Note: the PDK is modified. The flow below ran on ASAP7 with modified .lib files, in which the cells' delays, pin capacitances and power were randomly rescaled. The results are therefore not those of the original ASAP7. The other PDK files (.lef, .gds, wire RC) are unchanged.

[config.mk]
export PLATFORM = asap7
export DESIGN_NAME = uart_mem_bridge
export DESIGN_NICKNAME = d
export VERILOG_FILES = /design/src/rtl/uart_mem_bridge_pkg.sv /design/src/rtl/uart_word_serializer.sv /design/src/rtl/uart_mem_bridge.sv
export SDC_FILE = /design/constraint.sdc
export NUM_CORES = 1
export LEC_CHECK = 0
export BUFFER_PORTS_ARGS = -buffer_cell BUFx4_ASAP7_75t_R
export CAP_MARGIN = 20
export CORE_MARGIN = 2.5
export CORE_UTILIZATION = 40
export CORNER = WC
export DETAILED_ROUTE_END_ITERATION = 6
export MAX_ROUTING_LAYER = M5
export PLACE_DENSITY = 0.63
export RECOVER_POWER = 50
export SKIP_LAST_GASP = 1
export SLEW_MARGIN = 10
export SYNTH_ARGS = -nofsm -noshare
export SYNTH_HDL_FRONTEND = slang
export SYNTH_SLANG_ARGS = --single-unit
export WC_NLDM_LIB_FILES = /design/modified/asap7sc7p5t_AO_RVT_SS_nldm_211120.lib /design/modified/asap7sc7p5t_INVBUF_RVT_SS_nldm_220122.lib /design/modified/asap7sc7p5t_OA_RVT_SS_nldm_211120.lib /design/modified/asap7sc7p5t_SIMPLE_RVT_SS_nldm_211120.lib /design/modified/asap7sc7p5t_SEQ_RVT_SS_nldm_220123.lib
[constraint.sdc]
# times in ps, capacitances in fF
create_clock -name clk -period 2100 [get_ports clk]
set_clock_uncertainty 10 [all_clocks]
set_input_delay 315 -clock clk [delete_from_list [all_inputs] [get_ports clk]]
set_output_delay 315 -clock clk [all_outputs]
set_load 10 [all_outputs]
[src/rtl/uart_mem_bridge_pkg.sv]
// Shared definitions for the UART memory bridge: FSM state encoding,
// response byte codes and the header opcodes shared with the packet receiver.
// No ports; imported by uart_mem_bridge and uart_word_serializer.
package uart_mem_bridge_pkg;

  typedef enum logic [1:0] {
    ST_IDLE    = 2'd0,
    ST_MEM_REQ = 2'd1,
    ST_TX_LOAD = 2'd2,
    ST_TX_WAIT = 2'd3
  } state_t;

  localparam logic [7:0] ACK_BYTE = 8'h06;
  localparam logic [7:0] NAK_BYTE = 8'h15;

  // Header opcodes, identical to the receiver's decode.
  localparam logic [1:0] OP_WRITE = 2'b11;
  localparam logic [1:0] OP_READ  = 2'b01;

  // Width of the byte counter / byte-count field (covers 1..4 bytes).
  localparam int CNT_W = 3;

endpackage

[src/rtl/uart_word_serializer.sv]
// Word-to-byte serializer: holds a 32-bit word, emits it MSB byte first to the
// UART transmitter with a registered one-cycle tx_start per byte.
// Ports: load/word/nbytes capture a new response; send/wait_en come from the
// owning FSM's TX_LOAD/TX_WAIT states; byte_sent/done report handshake progress.
module uart_word_serializer
  import uart_mem_bridge_pkg::*;
(
  input  logic             clk,
  input  logic             rst_n,
  input  logic             load,
  input  logic [31:0]      word,
  input  logic [CNT_W-1:0] nbytes,
  input  logic             send,
  input  logic             wait_en,
  input  logic             tx_busy,
  output logic             tx_start,
  output logic [7:0]       tx_data,
  output logic             byte_sent,
  output logic             done
);

  logic [31:0]      shift_q;
  logic [CNT_W-1:0] byte_cnt;
  logic [CNT_W-1:0] nbytes_q;
  logic             busy_seen;
  logic             fire;
  logic             last;

  // A byte is launched only when the transmitter is idle.
  assign fire      = send & ~tx_busy;
  assign last      = (byte_cnt == nbytes_q - 1'b1);
  // A byte is finished once tx_busy has been seen high and then low again.
  assign byte_sent = wait_en & busy_seen & ~tx_busy;
  assign done      = byte_sent & last;
  assign tx_data   = shift_q[31:24];

  always_ff @(posedge clk or negedge rst_n) begin
    if (!rst_n) begin
      shift_q   <= '0;
      byte_cnt  <= '0;
      nbytes_q  <= '0;
      busy_seen <= 1'b0;
      tx_start  <= 1'b0;
    end else begin
      tx_start <= fire;
      if (load) begin
        shift_q   <= word;
        byte_cnt  <= '0;
        nbytes_q  <= nbytes;
        busy_seen <= 1'b0;
      end else begin
        if (fire || byte_sent) begin
          busy_seen <= 1'b0;
        end else if (wait_en && tx_busy) begin
          busy_seen <= 1'b1;
        end
        // Counter stops at the last byte, so it never wraps.
        if (byte_sent && !last) begin
          shift_q  <= {shift_q[23:0], 8'h00};
          byte_cnt <= byte_cnt + 1'b1;
        end
      end
    end
  end

endmodule

[src/rtl/uart_mem_bridge.sv]
// UART-to-memory bridge: runs one CPU memory access per decoded UART command
// and returns read data (MSB byte first), an optional write ACK, or a timeout NAK.
// Ports: cmd_* from the receiver, mem_* to the CPU memory port, tx_* to the
// byte transmitter, cpu_hold stall, sticky cmd_overrun / mem_timeout flags.
// Build option: define UART_BRIDGE_WR_ACK_EN to answer completed writes with 0x06.
module uart_mem_bridge
  import uart_mem_bridge_pkg::*;
#(
  parameter int BYTE_COUNT  = 4,
  parameter int MEM_TIMEOUT = 255
) (
  input  logic        clk,
  input  logic        rst_n,
  input  logic        cmd_valid,
  input  logic        cmd_rw,
  input  logic        cmd_mem_type,
  input  logic [8:0]  cmd_addr,
  input  logic [31:0] cmd_wdata,
  output logic        mem_req,
  output logic        mem_we,
  output logic        mem_sel,
  output logic [8:0]  mem_addr,
  output logic [31:0] mem_wdata,
  input  logic [31:0] mem_rdata,
  input  logic        mem_ready,
  output logic        tx_start,
  output logic [7:0]  tx_data,
  input  logic        tx_busy,
  output logic        cpu_hold,
  output logic        cmd_overrun,
  output logic        mem_timeout
);

  state_t           state, state_nxt;
  logic             rw_q;
  logic [7:0]       wait_cnt;
  logic             timeout_hit;
  logic             ser_load;
  logic [31:0]      ser_word;
  logic [CNT_W-1:0] ser_nbytes;
  logic             ser_byte_sent;
  logic             ser_done;

  assign mem_req  = (state == ST_MEM_REQ);
  assign mem_we   = mem_req & rw_q;
  assign cpu_hold = (state != ST_IDLE);

  // Current MEM_REQ cycle is the MEM_TIMEOUT-th one.
  assign timeout_hit = (({1'b0, wait_cnt} + 9'd1) == 9'(MEM_TIMEOUT));

  always_comb begin
    state_nxt  = state;
    ser_load   = 1'b0;
    ser_word   = mem_rdata;
    ser_nbytes = CNT_W'(BYTE_COUNT);
    case (state)
      ST_IDLE: begin
        if (cmd_valid) state_nxt = ST_MEM_REQ;
      end
      ST_MEM_REQ: begin
        // mem_ready takes priority over a coincident timeout.
        if (mem_ready) begin
          if (!rw_q) begin
            ser_load  = 1'b1;
            state_nxt = ST_TX_LOAD;
          end else begin
`ifdef UART_BRIDGE_WR_ACK_EN
            ser_load   = 1'b1;
            ser_word   = {ACK_BYTE, 24'h0};
            ser_nbytes = CNT_W'(1);
            state_nxt  = ST_TX_LOAD;
`else
            state_nxt  = ST_IDLE;
`endif
          end
        end else if (timeout_hit) begin
          ser_load   = 1'b1;
          ser_word   = {NAK_BYTE, 24'h0};
          ser_nbytes = CNT_W'(1);
          state_nxt  = ST_TX_LOAD;
        end
      end
      ST_TX_LOAD: begin
        if (!tx_busy) state_nxt = ST_TX_WAIT;
      end
      ST_TX_WAIT: begin
        if (ser_done)           state_nxt = ST_IDLE;
        else if (ser_byte_sent) state_nxt = ST_TX_LOAD;
      end
      default: state_nxt = ST_IDLE;
    endcase
  end

  always_ff @(posedge clk or negedge rst_n) begin
    if (!rst_n) begin
      state       <= ST_IDLE;
      rw_q        <= 1'b0;
      mem_sel     <= 1'b0;
      mem_addr    <= '0;
      mem_wdata   <= '0;
      wait_cnt    <= '0;
      cmd_overrun <= 1'b0;
      mem_timeout <= 1'b0;
    end else begin
      state <= state_nxt;
      if (cmd_valid) begin
        if (state == ST_IDLE) begin
          rw_q      <= cmd_rw;
          mem_sel   <= cmd_mem_type;
          mem_addr  <= cmd_addr;
          mem_wdata <= cmd_wdata;
          wait_cnt  <= '0;
        end else begin
          cmd_overrun <= 1'b1;
        end
      end
      if (state == ST_MEM_REQ) begin
        wait_cnt <= wait_cnt + 8'd1;
        if (!mem_ready && timeout_hit) mem_timeout <= 1'b1;
      end
    end
  end

  uart_word_serializer u_ser (
    .clk       (clk),
    .rst_n     (rst_n),
    .load      (ser_load),
    .word      (ser_word),
    .nbytes    (ser_nbytes),
    .send      (state == ST_TX_LOAD),
    .wait_en   (state == ST_TX_WAIT),
    .tx_busy   (tx_busy),
    .tx_start  (tx_start),
    .tx_data   (tx_data),
    .byte_sent (ser_byte_sent),
    .done      (ser_done)
  );

endmodule

[asap7_excerpts/config.mk]
# Some lines of asap7/config.mk
# The design's config.mk overrides what is set with ?=.
export DONT_USE_CELLS          = *x1p*_ASAP7* *xp*_ASAP7*
export DONT_USE_CELLS          += SDF* ICG*
export IO_PLACER_H             ?= M4
export IO_PLACER_V             ?= M5
export MIN_ROUTING_LAYER       ?= M2
export MIN_CLK_ROUTING_LAYER   ?= M4
export MAX_ROUTING_LAYER       ?= M7
[asap7_excerpts/tech.lef]
# Some lines of asap7/lef/asap7_tech_1x_201209.lef
LAYER M2
  TYPE ROUTING ;
  DIRECTION HORIZONTAL ;
  WIDTH 0.018 ;
  PITCH 0.045 0.036 ;
END M2
LAYER M3
  TYPE ROUTING ;
  DIRECTION VERTICAL ;
  PITCH 0.036 ;
  WIDTH 0.018 ;
END M3
LAYER M4
  TYPE ROUTING ;
  DIRECTION HORIZONTAL ;
  PITCH 0.048 ;
  WIDTH 0.024 ;
END M4
LAYER M5
  TYPE ROUTING ;
  DIRECTION VERTICAL ;
  PITCH 0.048 ;
  WIDTH 0.024 ;
END M5
LAYER M6
  TYPE ROUTING ;
  DIRECTION HORIZONTAL ;
  PITCH 0.064 ;
  WIDTH 0.032 ;
END M6
LAYER M7
  TYPE ROUTING ;
  DIRECTION VERTICAL ;
  PITCH 0.064 ;
  WIDTH 0.032 ;
  TYPE ROUTING ;
  DIRECTION VERTICAL ;
END M7
# Some lines of asap7/lef/asap7sc7p5t_28_R_1x_220121a.lef
SITE asap7sc7p5t
  CLASS CORE ;
  SIZE 0.054 BY 0.270 ;
END asap7sc7p5t
[asap7_excerpts/setRC.tcl]
# Some lines of asap7/setRC.tcl
# kohm/um and fF/um, for estimates until the routed wires are extracted.
set_layer_rc -layer M2 -resistance 4.62311E-02 -capacitance 1.84542E-01
set_layer_rc -layer M3 -resistance 3.63251E-02 -capacitance 1.53955E-01
set_layer_rc -layer M4 -resistance 2.03083E-02 -capacitance 1.89434E-01
set_layer_rc -layer M5 -resistance 1.93005E-02 -capacitance 1.71593E-01
set_layer_rc -layer M6 -resistance 1.18619E-02 -capacitance 1.76146E-01
set_layer_rc -layer M7 -resistance 1.25311E-02 -capacitance 1.47030E-01
set_wire_rc -signal -resistance 3.23151E-02 -capacitance 1.73323E-01
set_wire_rc -clock -resistance 5.13971E-02 -capacitance 1.44549E-01
[asap7_excerpts/modified/cells.lib]
/* modified .lib: these are not the original PDK's values */
/* Excerpt of the modified library that the flow read. Cells: for some kinds of gate, the type with
   the most total area after synthesis (run 1). It also covers part of the worst setup path after
   synthesis (run 1). Delay tables are given for some arcs of that path, cut to the rows and columns
   near its slews and loads. The other tables are samples, cut to their first index points. All
   files have the units and conditions of the first. Everything else is left out. */
/* /design/modified/asap7sc7p5t_AO_RVT_SS_nldm_211120.lib (modified) */
library (asap7sc7p5t_AO_RVT_SS_nldm_211120) {
  delay_model : table_lookup;
  capacitive_load_unit (1,ff);
  leakage_power_unit : "1pW";
  time_unit : "1ps";
  voltage_unit : "1V";
  nom_voltage : 0.63;
  lu_table_template (delay_template_7x7_x1) {
    variable_1 : input_net_transition;
    variable_2 : total_output_net_capacitance;
  }
  power_lut_template (power_template_7x7_x1) {
    variable_1 : input_transition_time;
    variable_2 : total_output_net_capacitance;
  }
  cell (AO21x1_ASAP7_75t_R) {
    area : 0.08748;
    leakage_power () {
      value : 1547.7;
    }
    pin (Y) {
      direction : output;
      function : "(A1 * A2) + (B)";
      timing () {
        related_pin : "A1";
        timing_sense : positive_unate;
        timing_type : combinational;
        cell_rise (delay_template_7x7_x1) {
          index_1 ("5, 10, 20");
          index_2 ("0.72, 1.44");
          values ( \
            "41.7017, 50.5755", \
            "43.8357, 52.7148", \
            "47.9631, 56.7843" \
          );
        }
      }
      internal_power () {
        related_pin : "B";
        when : "(!A1 * !A2)";
        rise_power (power_template_7x7_x1) {
          index_1 ("5, 10");
          index_2 ("0.72, 1.44");
          values ( \
            "0.0858701, 0.088687", \
            "0.0833827, 0.0863087" \
          );
        }
      }
    }
    pin (A1) {
      direction : input;
      capacitance : 0.555666;
    }
    pin (A2) {
      direction : input;
      capacitance : 0.570512;
    }
    pin (B) {
      direction : input;
      capacitance : 0.571472;
    }
  }
}
/* /design/modified/asap7sc7p5t_INVBUF_RVT_SS_nldm_220122.lib (modified) */
library (asap7sc7p5t_INVBUF_RVT_SS_nldm_211120) {
  lu_table_template (delay_template_7x7_x1) {
    variable_1 : input_net_transition;
    variable_2 : total_output_net_capacitance;
  }
  cell (BUFx2_ASAP7_75t_R) {
    area : 0.0729;
    leakage_power () {
      value : 1301.27;
    }
    pin (Y) {
      direction : output;
      function : "A";
      timing () {
        related_pin : "A";
        timing_sense : positive_unate;
        timing_type : combinational;
        cell_fall (delay_template_7x7_x1) {
          index_1 ("80, 160");
          index_2 ("5.76, 11.52");
          values ( \
            "124.592, 152.879", \
            "154.602, 183.617" \
          );
        }
      }
    }
    pin (A) {
      direction : input;
      capacitance : 0.56728;
    }
  }
  cell (INVx1_ASAP7_75t_R) {
    area : 0.04374;
    leakage_power () {
      value : 516.225;
    }
    pin (Y) {
      direction : output;
      function : "!A";
      timing () {
        related_pin : "A";
        timing_sense : negative_unate;
        timing_type : combinational;
        cell_rise (delay_template_7x7_x1) {
          index_1 ("5, 10, 20");
          index_2 ("0.72, 1.44, 2.88");
          values ( \
            "19.574, 28.8079, 47.041", \
            "23.0598, 32.3574, 50.6115", \
            "29.9637, 39.4567, 57.7517" \
          );
        }
      }
    }
    pin (A) {
      direction : input;
      capacitance : 0.758183;
    }
  }
}
/* /design/modified/asap7sc7p5t_OA_RVT_SS_nldm_211120.lib (modified) */
library (asap7sc7p5t_OA_RVT_SS_nldm_211120) {
  lu_table_template (delay_template_7x7_x1) {
    variable_1 : input_net_transition;
    variable_2 : total_output_net_capacitance;
  }
  cell (OA21x2_ASAP7_75t_R) {
    area : 0.10206;
    leakage_power () {
      value : 1522.36;
    }
    pin (Y) {
      direction : output;
      function : "(A1 * B) + (A2 * B)";
      timing () {
        related_pin : "A1";
        timing_sense : positive_unate;
        timing_type : combinational;
        cell_rise (delay_template_7x7_x1) {
          index_1 ("5, 10, 20");
          index_2 ("1.44, 2.88");
          values ( \
            "58.2808, 69.479", \
            "61.2358, 72.4495", \
            "67.8988, 79.059" \
          );
        }
      }
    }
    pin (A1) {
      direction : input;
      capacitance : 0.661776;
    }
    pin (A2) {
      direction : input;
      capacitance : 0.700372;
    }
    pin (B) {
      direction : input;
      capacitance : 0.685774;
    }
  }
}
/* /design/modified/asap7sc7p5t_SIMPLE_RVT_SS_nldm_211120.lib (modified) */
library (asap7sc7p5t_SIMPLE_RVT_SS_nldm_211120) {
  lu_table_template (delay_template_7x7_x1) {
    variable_1 : input_net_transition;
    variable_2 : total_output_net_capacitance;
  }
  power_lut_template (power_template_7x7_x1) {
    variable_1 : input_transition_time;
    variable_2 : total_output_net_capacitance;
  }
  cell (AND4x1_ASAP7_75t_R) {
    area : 0.10206;
    leakage_power () {
      value : 1189.72;
    }
    pin (Y) {
      direction : output;
      function : "(A * B * C * D)";
      timing () {
        related_pin : "A";
        timing_sense : positive_unate;
        timing_type : combinational;
        cell_rise (delay_template_7x7_x1) {
          index_1 ("5, 10, 20");
          index_2 ("0.72, 1.44, 2.88");
          values ( \
            "54.464, 63.5191, 78.8854", \
            "55.9075, 64.9304, 80.182", \
            "59.1697, 68.2005, 83.4733" \
          );
        }
      }
    }
    pin (A) {
      direction : input;
      capacitance : 0.685796;
    }
    pin (B) {
      direction : input;
      capacitance : 0.633567;
    }
    pin (C) {
      direction : input;
      capacitance : 0.629063;
    }
    pin (D) {
      direction : input;
      capacitance : 0.652836;
    }
  }
  cell (NAND2x1_ASAP7_75t_R) {
    area : 0.08748;
    leakage_power () {
      value : 999.502;
    }
    pin (Y) {
      direction : output;
      function : "(!A) + (!B)";
      timing () {
        related_pin : "B";
        timing_sense : negative_unate;
        timing_type : combinational;
        cell_rise (delay_template_7x7_x1) {
          index_1 ("40, 80, 160");
          index_2 ("5.76, 11.52");
          values ( \
            "109.295, 178.809", \
            "137.562, 207.029", \
            "187.458, 265.28" \
          );
        }
      }
    }
    pin (A) {
      direction : input;
      capacitance : 1.26711;
    }
    pin (B) {
      direction : input;
      capacitance : 1.26649;
    }
  }
  cell (NOR2x1_ASAP7_75t_R) {
    area : 0.08748;
    leakage_power () {
      value : 1149.65;
    }
    pin (Y) {
      direction : output;
      function : "(!A * !B)";
      timing () {
        related_pin : "A";
        timing_sense : negative_unate;
        timing_type : combinational;
        cell_rise (delay_template_7x7_x1) {
          index_1 ("5, 10, 20");
          index_2 ("0.72, 1.44, 2.88");
          values ( \
            "15.6181, 20.8262, 31.1287", \
            "17.446, 22.6928, 33.0376", \
            "20.6105, 25.8964, 36.3042" \
          );
        }
      }
      internal_power () {
        related_pin : "B";
        rise_power (power_template_7x7_x1) {
          index_1 ("5, 10");
          index_2 ("0.72, 1.44");
          values ( \
            "0.250688, 0.254337", \
            "0.243967, 0.248343" \
          );
        }
      }
    }
    pin (A) {
      direction : input;
      capacitance : 0.864989;
    }
    pin (B) {
      direction : input;
      capacitance : 0.879202;
    }
  }
  cell (OR3x1_ASAP7_75t_R) {
    area : 0.08748;
    leakage_power () {
      value : 877.27;
    }
    pin (Y) {
      direction : output;
      function : "(A) + (B) + (C)";
      timing () {
        related_pin : "A";
        timing_sense : positive_unate;
        timing_type : combinational;
        cell_rise (delay_template_7x7_x1) {
          index_1 ("5, 10");
          index_2 ("0.72, 1.44");
          values ( \
            "24.4485, 30.6422", \
            "26.6649, 32.8891" \
          );
        }
      }
    }
    pin (A) {
      direction : input;
      capacitance : 0.741392;
    }
    pin (B) {
      direction : input;
      capacitance : 0.689719;
    }
    pin (C) {
      direction : input;
      capacitance : 0.690422;
    }
  }
  cell (TIEHIx1_ASAP7_75t_R) {
    area : 0.04374;
    leakage_power () {
      value : 1.17366;
    }
    pin (H) {
      direction : output;
      function : "1";
    }
  }
  cell (XNOR2x2_ASAP7_75t_R) {
    area : 0.16038;
    leakage_power () {
      value : 3083.16;
    }
    pin (Y) {
      direction : output;
      function : "(A * B) + (!A * !B)";
      timing () {
        related_pin : "A";
        timing_sense : positive_unate;
        timing_type : combinational;
        when : "B";
        cell_rise (delay_template_7x7_x1) {
          index_1 ("5, 10");
          index_2 ("1.44, 2.88, 5.76");
          values ( \
            "34.1595, 40.4636, 51.356", \
            "35.5771, 41.8835, 52.777" \
          );
        }
      }
    }
    pin (A) {
      direction : input;
      capacitance : 1.236;
    }
    pin (B) {
      direction : input;
      capacitance : 1.17654;
    }
  }
}
/* /design/modified/asap7sc7p5t_SEQ_RVT_SS_nldm_220123.lib (modified) */
library (asap7sc7p5t_SEQ_RVT_SS_nldm_220123) {
  lu_table_template (delay_template_7x7) {
    variable_1 : input_net_transition;
    variable_2 : total_output_net_capacitance;
  }
  power_lut_template (passive_power_template_7x1) {
    variable_1 : input_transition_time;
  }
  cell (DFFASRHQNx1_ASAP7_75t_R) {
    area : 0.37908;
    leakage_power () {
      value : 2402.63;
    }
    pin (QN) {
      direction : output;
      function : "IQN";
      timing () {
        related_pin : "CLK";
        timing_sense : non_unate;
        timing_type : rising_edge;
        cell_fall (delay_template_7x7) {
          index_1 ("5, 10");
          index_2 ("2.88, 5.76");
          values ( \
            "178.698, 214.044", \
            "181.89, 217.212" \
          );
        }
      }
    }
    pin (CLK) {
      direction : input;
      capacitance : 0.460021;
      internal_power () {
        when : "(!D * !RESETN * !SETN * !QN)";
        rise_power (passive_power_template_7x1) {
          index_1 ("5, 10, 20");
          values ( \
            "0.171937, 0.170664, 0.168647" \
          );
        }
      }
    }
    pin (D) {
      direction : input;
      capacitance : 0.55948;
    }
    pin (RESETN) {
      direction : input;
      capacitance : 0.746267;
    }
    pin (SETN) {
      direction : input;
      capacitance : 1.08799;
    }
    ff (IQN,IQNN) {
      clear : "!SETN";
      clocked_on : "CLK";
      next_state : "!D";
      preset : "!RESETN";
    }
  }
}
# results with the modified .lib
Use of the excerpt's cells after synthesis (run 1)
{"lib_cell": "DFFASRHQNx1", "count": 94, "area_um2": 35.634}
{"lib_cell": "AO21x1", "count": 62, "area_um2": 5.424}
{"lib_cell": "NOR2x1", "count": 50, "area_um2": 4.374}
{"lib_cell": "INVx1", "count": 90, "area_um2": 3.937}
{"lib_cell": "AND4x1", "count": 29, "area_um2": 2.960}
{"lib_cell": "BUFx2", "count": 19, "area_um2": 1.385}
{"lib_cell": "OA21x2", "count": 7, "area_um2": 0.714}
{"lib_cell": "XNOR2x2", "count": 3, "area_um2": 0.481}
{"lib_cell": "OR3x1", "count": 5, "area_um2": 0.437}
{"lib_cell": "NAND2x1", "count": 3, "area_um2": 0.262}
{"lib_cell": "TIEHIx1", "count": 1, "area_um2": 0.044}
{"lib_cell": "types not in the excerpt (23)", "count": 96, "area_um2": 11.139}
{"lib_cell": "total", "count": 459, "area_um2": 66.791}

Cell delays on the worst setup path before layout (run 1)
No wires, ideal clock.
{"block": "synth_path_start", "path_type": "flip-flop to output port", "launch_clk_at_ps": 0.0}
{"lib_cell": "DFFASRHQNx1", "pins": "CLK->QN", "edges": "rise->fall", "input_transition_ps": 0.0, "load_cap_fF": 4.49, "arc_delay_ps": 195.2}
{"lib_cell": "BUFx2", "pins": "A->Y", "edges": "fall->fall", "input_transition_ps": 129.2, "load_cap_fF": 7.58, "arc_delay_ps": 152.1}
{"lib_cell": "NAND2x1", "pins": "B->Y", "edges": "fall->rise", "input_transition_ps": 92.5, "load_cap_fF": 11.19, "arc_delay_ps": 212.1}
{"block": "synth_capture", "arrival_time_ps": 559.5, "required_ps": 1775.0, "slack_ps": 1215.5}

# results with the modified .lib
==> reports/metrics.yaml, run 1 <==
placed_design:
  dp_hpwl_um: 1220
  pre_cts_slack_ps: 1038
  io_buffer_count: 135
  gp_congestion: 0.583
detailed_routing:
  route.final.wire_length_um: 1610
  vias_per_cell: 6.31
  num_vias: 4850
  wl_per_cell_um: 2.10
  dr.pass1.iters: 4
  drc: 0
  ant_nets: 0
  drt_iter0_markers: 210
clocking:
  cts_setup_buffers: 0
  cts_sinks: 94
  htreeDepth: 3
  clk_latency_ps: 207
  cts_root_buffer: "BUFx4"
  cts_made_buffers: 9
  clock_path_buffers: 2
  postCtsResizedCells: 0
  cts_tree: "built"
  path_clk_slew_ps: 82
  hold_buffers: 0
worst_setup_path:
  cp.required_ps: 1775
  cp-start-kind: "register"
  critPathArrivalTime_ps: 978
  cp-endpoint: "mem_req"
  reg2reg_to: "mem_wdata[6]"
  ff2ff_path_depth: 6
  cp_max_fo: 13
  reg2reg_from: "state[0]"
  critPathKind: "register to primary output"
  rrSetupSlack_ps: 801
  startpoint: "state[1]"
  crit_path_end_kind: "primary output"
synth:
  yosysUniqueCellTypes: 34
  synthSimpleGateAreaFrac: 0.180
  synthFlopType: "DFFASRHQNx1"
  yosys_warnings: 1
  async_flop_share: 1.00
  synth-xor-area-share: 0.00960
  ys_seq_elements: 94
  seq_area_frac_synth: 0.534
  synth-compound-area-share: 0.164
  synth_fa_ha_area_frac: 0
  synth_comb_area_leader: "simple AND/OR/NAND/NOR gates"
  postSynthAreaPerCell_um2: 0.146
  synthCells: 459
  synth_area_um2: 66.8
timing:
  setup_viol: 0
  fmax_mhz: 767
  period_minus_slack_ps: 1303
  slew_viol_final: 169
  finalSetupTns_ps: 0
  hold_violations: 0
  finalCritPeriodShare: 0.620
  worst_hold_slack_ps: 149
  timing.final.ws_setup_ps: 797
  max_slew_margin: -1.50
  rsz0062_at_grt: "false"
  worst_slew_pin_slew_ps: 801
global_routing:
  globalRouteOverflowTotal: 0
  track_usage: 0.0784
  grt_pass1_wl_um: 2470
  grt_max_degree: 89
  first_global_vias: 4512
layout:
  final_nets: 750
  area_delta_synth_final_pct: 29.7
  fillers: 855
  antenna_cells: 0
  utilization: 0.531
  multi_input_area_um2: 23.5
  drive_gt1_frac: 0.276
  seq_area_um2: 35.6
pwr:
  switching_share: 0.476
  finalPower_w: 0.000228
  peakVddDrop_uv: 707
  pwr-share-seq: 0.295
  p_leak_nw: 606
  p_sw_w: 0.000108
  comb_power_share: 0.602
  power.density_mw_per_mm2: 2630
  p_int_w: 0.000119
  clkPwrFrac: 0.103
floorplanning:
  io_pins: 136
  dieHeight_um: 17.9
  die_w_um: 17.9
  initial_core_util: 0.410
  coreArea_um2: 163
  dieArea_um2: 321
  rows: 47
status:
  violations: "max-slew violations"
  status: "finished, violations left"
flow_run:
  max_cap_viol_count: 0
worst_hold_path:
  hold_path_class: "register to register"
worst max-delay path, cell delays in order (launching register included):
cell         delay [ps]
DFFASRHQNx1         176
BUFx2               139
NAND2x1             214
INVx4                75
BUFx4               163
per-layer routing:
metal | global-route usage | up-vias | wire [um]
M7 | - | - | 0
M6 | - | 0 | 0
M5 | 0.0405 | 0 | 169
M4 | 0.0173 | 107 | 115
M3 | 0.112 | 275 | 726
M2 | 0.127 | 2634 | 601
M1 | - | 1834 | -
metrics by stage:
step	instance area, um2	instances
2_1_floorplan	70.9	552
3_3_place_gp	84.8	751
3_5_place_dp	84.8	751
4_1_cts	86.5	767
5_1_grt	86.6	769
6_report	86.6	769
Yosys cell counts, types with 3 or more instances:
master | n | area [um2]
AND2x2 | 4 | 0.350
AND3x1 | 19 | 1.66
AND4x1 | 29 | 2.96
AO21x1 | 62 | 5.42
AO221x1 | 21 | 3.06
BUFx2 | 19 | 1.39
BUFx3 | 14 | 1.22
DFFASRHQNx1 | 94 | 35.6
INVx1 | 90 | 3.94
NAND2x1 | 3 | 0.262
NOR2x1 | 50 | 4.37
NOR3x1 | 4 | 0.642
OA211x2 | 3 | 0.350
OA21x2 | 7 | 0.714
OAI21x1 | 5 | 0.583
OAI22x1 | 3 | 0.437
OR3x1 | 5 | 0.437
OR4x1 | 4 | 0.408
XNOR2x2 | 3 | 0.481
final cells by class:
type	count	share of cell area
clock buffer	13	0.0173
clock inverter	3	0.00202
inverter	92	0.0473
multi-input combinational	234	0.272
sequential	94	0.411
tap	94	0.0316
tie	94	0.0475
timing repair buffer	145	0.171
power groups by stage:
stage | registers (W) | clock network (W) | logic, W
final | 0.0000671 | 0.0000235 | 0.000137
after global routing | 0.0000685 | 0.0000254 | 0.000143
after CTS | 0.0000672 | 0.0000241 | 0.000138
after detailed placement | 0.0000681 | 0 | 0.000138
after global placement | 0.0000678 | 0 | 0.000137
after floorplan | 0.0000668 | 0 | 0.000110
cells in the final DEF, fill, tap and decap left out, types with 2 or more instances in the layout:
master,netlist,layout
TIEHIx1,1,94
AND2x2,4,4
INVx1,90,90
OA21x2,7,7
OA211x2,3,3
OR4x1,4,4
AND3x1,19,19
DFFASRHQNx1,94,94
NAND2x1,3,4
AO21x1,62,62
AO221x1,21,21
NOR3x1,4,4
XNOR2x2,3,3
AOI21x1,2,2
OR3x1,5,6
BUFx2,19,12
OR5x1,2,2
BUFx4,0,143
OAI21x1,5,5
INVx2,0,3
AND4x1,29,29
NOR2x1,50,50
OAI22x1,3,3
registers in the layout (all words and copies together) (netlist names), 2 cells and up:
register / cells
u_ser.byte_cnt: 3
wait_cnt: 8
mem_addr: 9
state: 2
u_ser.nbytes_q: 2
u_ser.shift_q: 32
mem_wdata: 32
worst min path at each step:
stage	endpoint	depth (start not counted)	from	slack, ps
floorplan	mem_timeout	1	mem_timeout	148
global placement	mem_timeout	1	mem_timeout	154
detailed placement	mem_timeout	1	mem_timeout	153
CTS	u_ser.shift_q[25]	1	rst_n	96
global route	mem_wdata[1]	2	cmd_wdata[1]	135
finish	mem_timeout	1	mem_timeout	149
cells by family after synthesis:
| group | Yosys count |
|---|---|
| AND/OR/NAND/NOR | 126 |
| buffers and inverters | 130 |
| other | 1 |
| XOR/XNOR | 4 |
| flip-flops | 94 |
| AO/OA/AOI/OAI | 104 |
Power figures use the tool's default switching activity.
==> run 2: changes to the inputs <==
clock period = 1280 ps   (was 2100 ps; I/O delays follow)
# results with the modified .lib
==> run 2 against run 1 <==
Compared with the run above:
- via count rose by 0.56%
- register-to-register slack got worse by 690 ps
- the flow still finishes with violations (max-slew violations)
- sequential share of layout area rose by 0.24 points
- non-clock buffer count fell by 1
- global-route usage barely moved
- final cell count fell by 0.13%
- clock-buffer cell count fell by 2
- clock power rose by 69%
- critical path depth rose by 2
- setup slack got worse by 680 ps
- sequential power rose by 65%
- utilization fell by 0.31 points
- critical path type is now register to register
- highest routed layer unchanged
==> reports/metrics.yaml, run 2 (same netlist as run 1, synthesis figures left out) <==
worst_setup_path:
  cp-start-kind: "register"
  cp.required_ps: 1431  # -344 ps
  slowest_stage: "OR3x1"
  rrSetupSlack_ps: 113  # -688 ps
  max_stage_delay_ps: 255  # +41 ps
  crit_path_end_kind: "register"
  ff2ff_path_depth: 6  # unchanged
  critPathArrivalTime_ps: 1318  # +340 ps
  reg2reg_from: "state[0]"
  path_cells: "INVx3, NAND2x2, OR3x1, BUFx2, AND4x1, AO221x1"
  cp_max_fo: 29  # +16
  reg2reg_to: "u_ser.shift_q[12]"
  critPathKind: "register to register"
  startpoint: "state[0]"
global_routing:
  track_usage: 0.0786  # +0.000206
  first_global_vias: 4465  # -1.0%
  globalRouteOverflowTotal: 0  # unchanged
  grt_pass1_wl_um: 2460  # -0.36%
  grt_max_degree: 81  # -9.0%
placed_design:
  dp_hpwl_um: 1240  # +1.5%
  dpl_cell_area_um2: 84.8  # about the same
  gp_congestion: 0.582  # -0.15%
  io_buffer_count: 135  # unchanged
worst_hold_path:
  hold_depth: 2  # +1
  min_from: "cmd_wdata[20]"
  worstHoldEndpoint: "mem_wdata[20]"
  hold_path_class: "input pin to register"
layout:
  final_nets: 749  # -0.13%
  design_area_um2: 86.1  # -0.59%
  fillers: 880  # +2.9%
  antenna_cells: 0  # unchanged
  mostFrequentLayoutCells: "BUFx4, DFFASRHQNx1, TIEHIx1, INVx1, AO21x1"
  largestRegisters: "mem_wdata: 32 flops, u_ser.shift_q: 32 flops, mem_addr: 9 flops"
  area_delta_synth_final_pct: 29.0
  drive_gt1_frac: 0.274  # -0.00107
  mostFrequentLayoutCell: "BUFx4"
timing:
  rsz0062_at_grt: "false"
  period_minus_slack_ps: 1167
  hold_violations: 0  # unchanged
  worst_slew_pin_slew_ps: 797  # -4.44 ps
  setup_viol: 0  # unchanged
  max_slew_margin: -1.49  # +0.0139
  finalSetupTns_ps: 0  # unchanged
  worst_hold_slack_ps: 26.8  # -122 ps
  slew_viol_final: 159  # -5.9%
  fmax_mhz: 857
  finalCritPeriodShare: 0.912
pwr:
  switching_share: 0.483  # +0.00738
  clkPwrFrac: 0.106  # +0.003
  pwr-share-seq: 0.297  # +0.002
  peakVddDrop_uv: 1060  # +50%
  p_sw_w: 0.000180  # +66%
  comb_power_share: 0.596  # -0.006
  power.density_mw_per_mm2: 4320  # +64%
  p_leak_nw: 590  # -2.6%
  p_int_w: 0.000192  # +61%
clocking:
  clock_path_buffers: 2  # unchanged
  cts_root_buffer: "BUFx4"
  cts_sinks: 94  # unchanged
  clk_latency_ps: 212  # +4 ps
  path_clk_slew_ps: 89  # +7 ps
  cts_tree: "built"
  hold_buffers: 1  # +1
  postCtsResizedCells: 0  # unchanged
  cts_made_buffers: 9  # unchanged
  cts_setup_buffers: 0  # unchanged
  htreeDepth: 3  # unchanged
detailed_routing:
  drt_iter0_markers: 139  # -34%
  wl_per_cell_um: 2.11  # +0.69%
  vias_per_cell: 6.35  # +0.69%
  drc: 0  # unchanged
  dr.pass1.iters: 4  # unchanged
  ant_nets: 0  # unchanged
  route.final.wire_length_um: 1620  # +0.56%
  num_vias: 4877  # +0.56%
status:
  violations: "max-slew violations"
  status: "finished, violations left"
floorplanning:
  dieHeight_um: 17.9  # unchanged
  coreArea_um2: 163  # unchanged
  initial_core_util: 0.410  # unchanged
  rows: 47  # unchanged
  die_w_um: 17.9  # unchanged
  dieArea_um2: 321  # unchanged
  io_pins: 136  # unchanged
flow_run:
  max_cap_viol_count: 0  # unchanged
-- run 2: changes by cell type in the layout (fill, tap and decap cells not counted) --
cell and delta:
BUFx4 -10, BUFx2 +5, BUFx3 +2, AND3x1 +1, AND3x2 -1, BUFx10 +1
BUFx24 -1, INVx3 +1, INVx4 +1, NAND2x1 -1, NAND2x2 +1
-- run 2: stage by stage --
stage               worst slack (ps)  std cells  power (W)   util
floorplan                        421        552   0.000290      -
global placement                 298        751   0.000335  0.520
detailed placement               282        751   0.000337  0.520
CTS                              188        768   0.000377  0.531
global route                    81.2        768   0.000386  0.528
finish                           113        768   0.000372  0.528
-- run 2: worst max-delay path by stage --
stage                              to  slack (ps)  cells past startpoint
finish              u_ser.shift_q[12]         113                      6
global route        u_ser.shift_q[12]          81                      6
CTS                          cpu_hold         188                      3
detailed placement  u_ser.shift_q[30]         282                      6
global placement    u_ser.shift_q[22]         298                      6
floorplan                 wait_cnt[3]         421                      4
-- run 2: worst max-delay path: cells and delay by family (launching register included) --
family	cells	cell delay, ps
AO/OA/AOI/OAI	1	63
buffers and inverters	2	340
flip-flops	1	207
AND/OR/NAND/NOR	3	488
-- run 2: metal layers --
layer,wire (um),track usage,up-vias
M1,-,-,1832
M2,570,0.125,2652
M3,768,0.115,286
M4,138,0.0228,107
M5,143,0.0340,0
M6,0,-,0
M7,0,-,-
-- run 2: final cells by class --
class | instances | area (um2) | share of cell area
tie cells | 94 | 4.11 | 0.0477
multi-input cells | 234 | 23.6 | 0.274
flip-flops and latches | 94 | 35.6 | 0.414
repair buffers | 144 | 14.3 | 0.166
well taps | 94 | 2.74 | 0.0318
clock buffers | 11 | 1.36 | 0.0157
clock inverters | 5 | 0.335 | 0.00389
inverters | 92 | 4.10 | 0.0476
-- run 2: power groups by stage --
stage	registers (W)	clock network [W]	logic, W
final	0.000111	0.0000396	0.000222
after global routing	0.000113	0.0000428	0.000230
after CTS	0.000111	0.0000407	0.000226
after detailed placement	0.000112	0	0.000225
after global placement	0.000112	0	0.000224
after floorplan	0.000109	0	0.000181
==> run 3: changes to the inputs <==
MAX_ROUTING_LAYER = not set   (was M5)
PLACE_DENSITY = 0.62   (was 0.63)
SYNTH_HIERARCHICAL = 1   (was not set)
SYNTH_MINIMUM_KEEP_SIZE = 0   (was not set)
# results with the modified .lib
==> run 3 against run 2 <==
Compared with the run above:
- the flow still finishes with violations (max-slew violations)
- fmax decreased by 0.34%
- cell area increased by 9.1%
- via count increased by 0.78%
- clock-buffer cell count increased by 2
==> reports/metrics.yaml, run 3 <==
timing:
  rsz0062_at_grt: "false"
  max_slew_margin: -1.41  # +0.0786
  worst_slew_pin_slew_ps: 772  # -25.2 ps
  hold_violations: 0  # unchanged
  period_minus_slack_ps: 1171  # +3.93 ps
  timing.final.ws_setup_ps: 109  # -3.93 ps
  fmax_mhz: 854  # -0.34%
  setup_viol: 0  # unchanged
  finalSetupTns_ps: 0  # unchanged
  slew_viol_final: 119  # -25%
  finalCritPeriodShare: 0.915  # +0.00307
synth:
  async_flop_share: 1.00  # unchanged
  synthFlopType: "DFFASRHQNx1"
  synthTopCellsByArea: "DFFASRHQNx1, AO21x1, NOR2x1, AND2x4, INVx1"
  synth_most_common_cell: "DFFASRHQNx1"
  synth.top_cell.area_share: 0.483  # -0.0508
  synth_area_um2: 74.6  # +12%
  synthCells: 523  # +14%
  synth_area_leader_cell: "DFFASRHQNx1"
  yosysUniqueCellTypes: 38  # +12%
  yosys_warnings: 33  # +32
  postSynthAreaPerCell_um2: 0.143  # -2.0%
  seq_area_frac_synth: 0.483  # -0.0508
  ys_seq_elements: 95  # +1.1%
  synth.cells.most_frequent: "DFFASRHQNx1, INVx1, AO21x1"
global_routing:
  grt_max_degree: 67  # -17%
  globalRouteOverflowTotal: 0  # unchanged
  grt_pass1_wl_um: 2510  # +2.0%
  first_global_vias: 4874  # +9.2%
  track_usage: 0.0564  # -0.0223
floorplanning:
  dieHeight_um: 18.7  # +4.1%
  rows: 49  # +4.3%
  die_w_um: 18.7  # +4.1%
  io_pins: 136  # unchanged
  dieArea_um2: 348  # +8.4%
  coreArea_um2: 180  # +10%
  initial_core_util: 0.414  # +0.00487
pwr:
  p_leak_nw: 669  # +13%
  peakVddDrop_uv: 961  # -9.3%
  finalPower_w: 0.000411  # +10%
  power.density_mw_per_mm2: 4370  # +1.2%
layout:
  drive_gt1_frac: 0.336  # +0.0616
  area_delta_synth_final_pct: 26.0
  design_area_um2: 94.0  # +9.1%
  mostFrequentLayoutCells: "BUFx4, DFFASRHQNx1, TIEHIx1, INVx1, AO21x1"
  largestRegisters: "mem_wdata: 32 flops, u_ser/shift_q: 32 flops, mem_addr: 9 flops"
  mostFrequentLayoutCell: "BUFx4"
  final_nets: 813  # +8.5%
  antenna_cells: 0  # unchanged
worst_hold_path:
  hold_path_class: "input pin to register"
worst_setup_path:
  cp.required_ps: 1078  # -353 ps
  cp-endpoint: "mem_req"
  critPathArrivalTime_ps: 969  # -349 ps
  ff2ff_path_depth: 4  # -2
  crit_path_end_kind: "primary output"
  critPathKind: "register to primary output"
  cp_max_fo: 10  # -66%
  cp-start-kind: "register"
  startpoint: "state[0]"
  rrSetupSlack_ps: 189  # +76 ps
  reg2reg_from: "state[1]"
  reg2reg_to: "mem_wdata[11]"
detailed_routing:
  wl_per_cell_um: 1.94  # -8.0%
  route.final.wire_length_um: 1620  # +0.12%
  drc: 0  # unchanged
  vias_per_cell: 5.88  # -7.4%
  drt_iter0_markers: 97  # -30%
  dr.pass1.iters: 3  # -1
  ant_nets: 0  # unchanged
  num_vias: 4915  # +0.78%
clocking:
  path_clk_slew_ps: 87  # -2 ps
  cts_made_buffers: 9  # unchanged
  htreeDepth: 3  # unchanged
  clk_latency_ps: 210  # -2 ps
  cts_tree: "built"
  cts_sinks: 95  # +1.1%
  clock_path_buffers: 2  # unchanged
  cts_root_buffer: "BUFx4"
placed_design:
  dpl_cell_area_um2: 92.3  # +8.8%
  pre_cts_slack_ps: 235  # -46.8 ps
  io_buffer_count: 135  # unchanged
  dp_hpwl_um: 1240  # about the same
  gp_congestion: 0.550  # -5.5%
status:
  violations: "max-slew violations"
  status: "finished, violations left"
flow_run:
  max_cap_viol_count: 0  # unchanged
run 3: changes by cell type in the layout (fill, tap and decap cells not counted), moves of 7 or more:
cell / delta
NOR2x1: +7
AND4x1: -28
OAI22x1: +21
AND2x4: +28
AO221x1: -21
AND2x2: +27
AO22x1: +9
AND3x1: -14
AO21x1: +22
run 3: cell type report:
type                       count  area, um2
tie                           96       4.20
fill                         977       86.0
clock buffer                  13       1.69
sequential                    95       36.0
inverter                      96       4.42
multi-input combinational    292       30.4
tap                           98       2.86
clock inverter                 3      0.219
timing repair buffer         143       14.2
run 3: metal layers:
layer	share of wire	wire [um]	track usage
M5	0.11	181	0.0402
M3	0.45	727	0.105
M7	0	0	0
M2	0.35	564	0.107
M6	0	0	0
M4	0.092	149	0.0270
run 3: metrics by stage:
step,hold WS [ps],util,std cells
after global placement,153,0.513,817
after detailed placement,153,0.513,817
final,29.0,0.522,836
after global routing,6.11,0.522,836
after floorplan,133,-,616
after CTS,18.6,0.524,834
run 3: worst max-delay path, cell delays in order (launching register included):
cell and delay (ps):
DFFASRHQNx1 237, INVx5 94, NAND2x2 137, INVx3 111, BUFx4 178
run 3: timing repair:
action                     in CTS  in global routing
setup endpoints to repair       0                  1
hold buffers                    1                  0
hold endpoints to repair       56                  0
setup buffers                   0                  2
gates resized for setup         0                  0
run 3: kinds of logic after synthesis:
family | Yosys count | synth area share
other | 3 | 0.00176
buffers and inverters | 133 | 0.108
XOR/XNOR | 3 | 0.00645
AND/OR/NAND/NOR | 153 | 0.210
flip-flops | 95 | 0.483
AO/OA/AOI/OAI | 136 | 0.191
run 3: how the worst min path moves through the flow:
stage / from / end / slack, ps / cells past startpoint
CTS: cmd_wdata[23] / mem_wdata[23] / 19 / 2
finish: cmd_addr[0] / mem_addr[0] / 29 / 2
detailed placement: mem_timeout / mem_timeout / 153 / 1
global route: cmd_wdata[23] / mem_wdata[23] / 6 / 2
floorplan: rst_n / cmd_overrun / 133 / 0
global placement: mem_timeout / mem_timeout / 153 / 1
run 3: report_power, final:
group	total (W)	internal, W	leakage, nW	switching, W
logic	0.000249	0.000110	503	0.000138
registers	0.000119	0.0000928	143	0.0000264
clock network	0.0000429	0.0000183	23.3	0.0000246
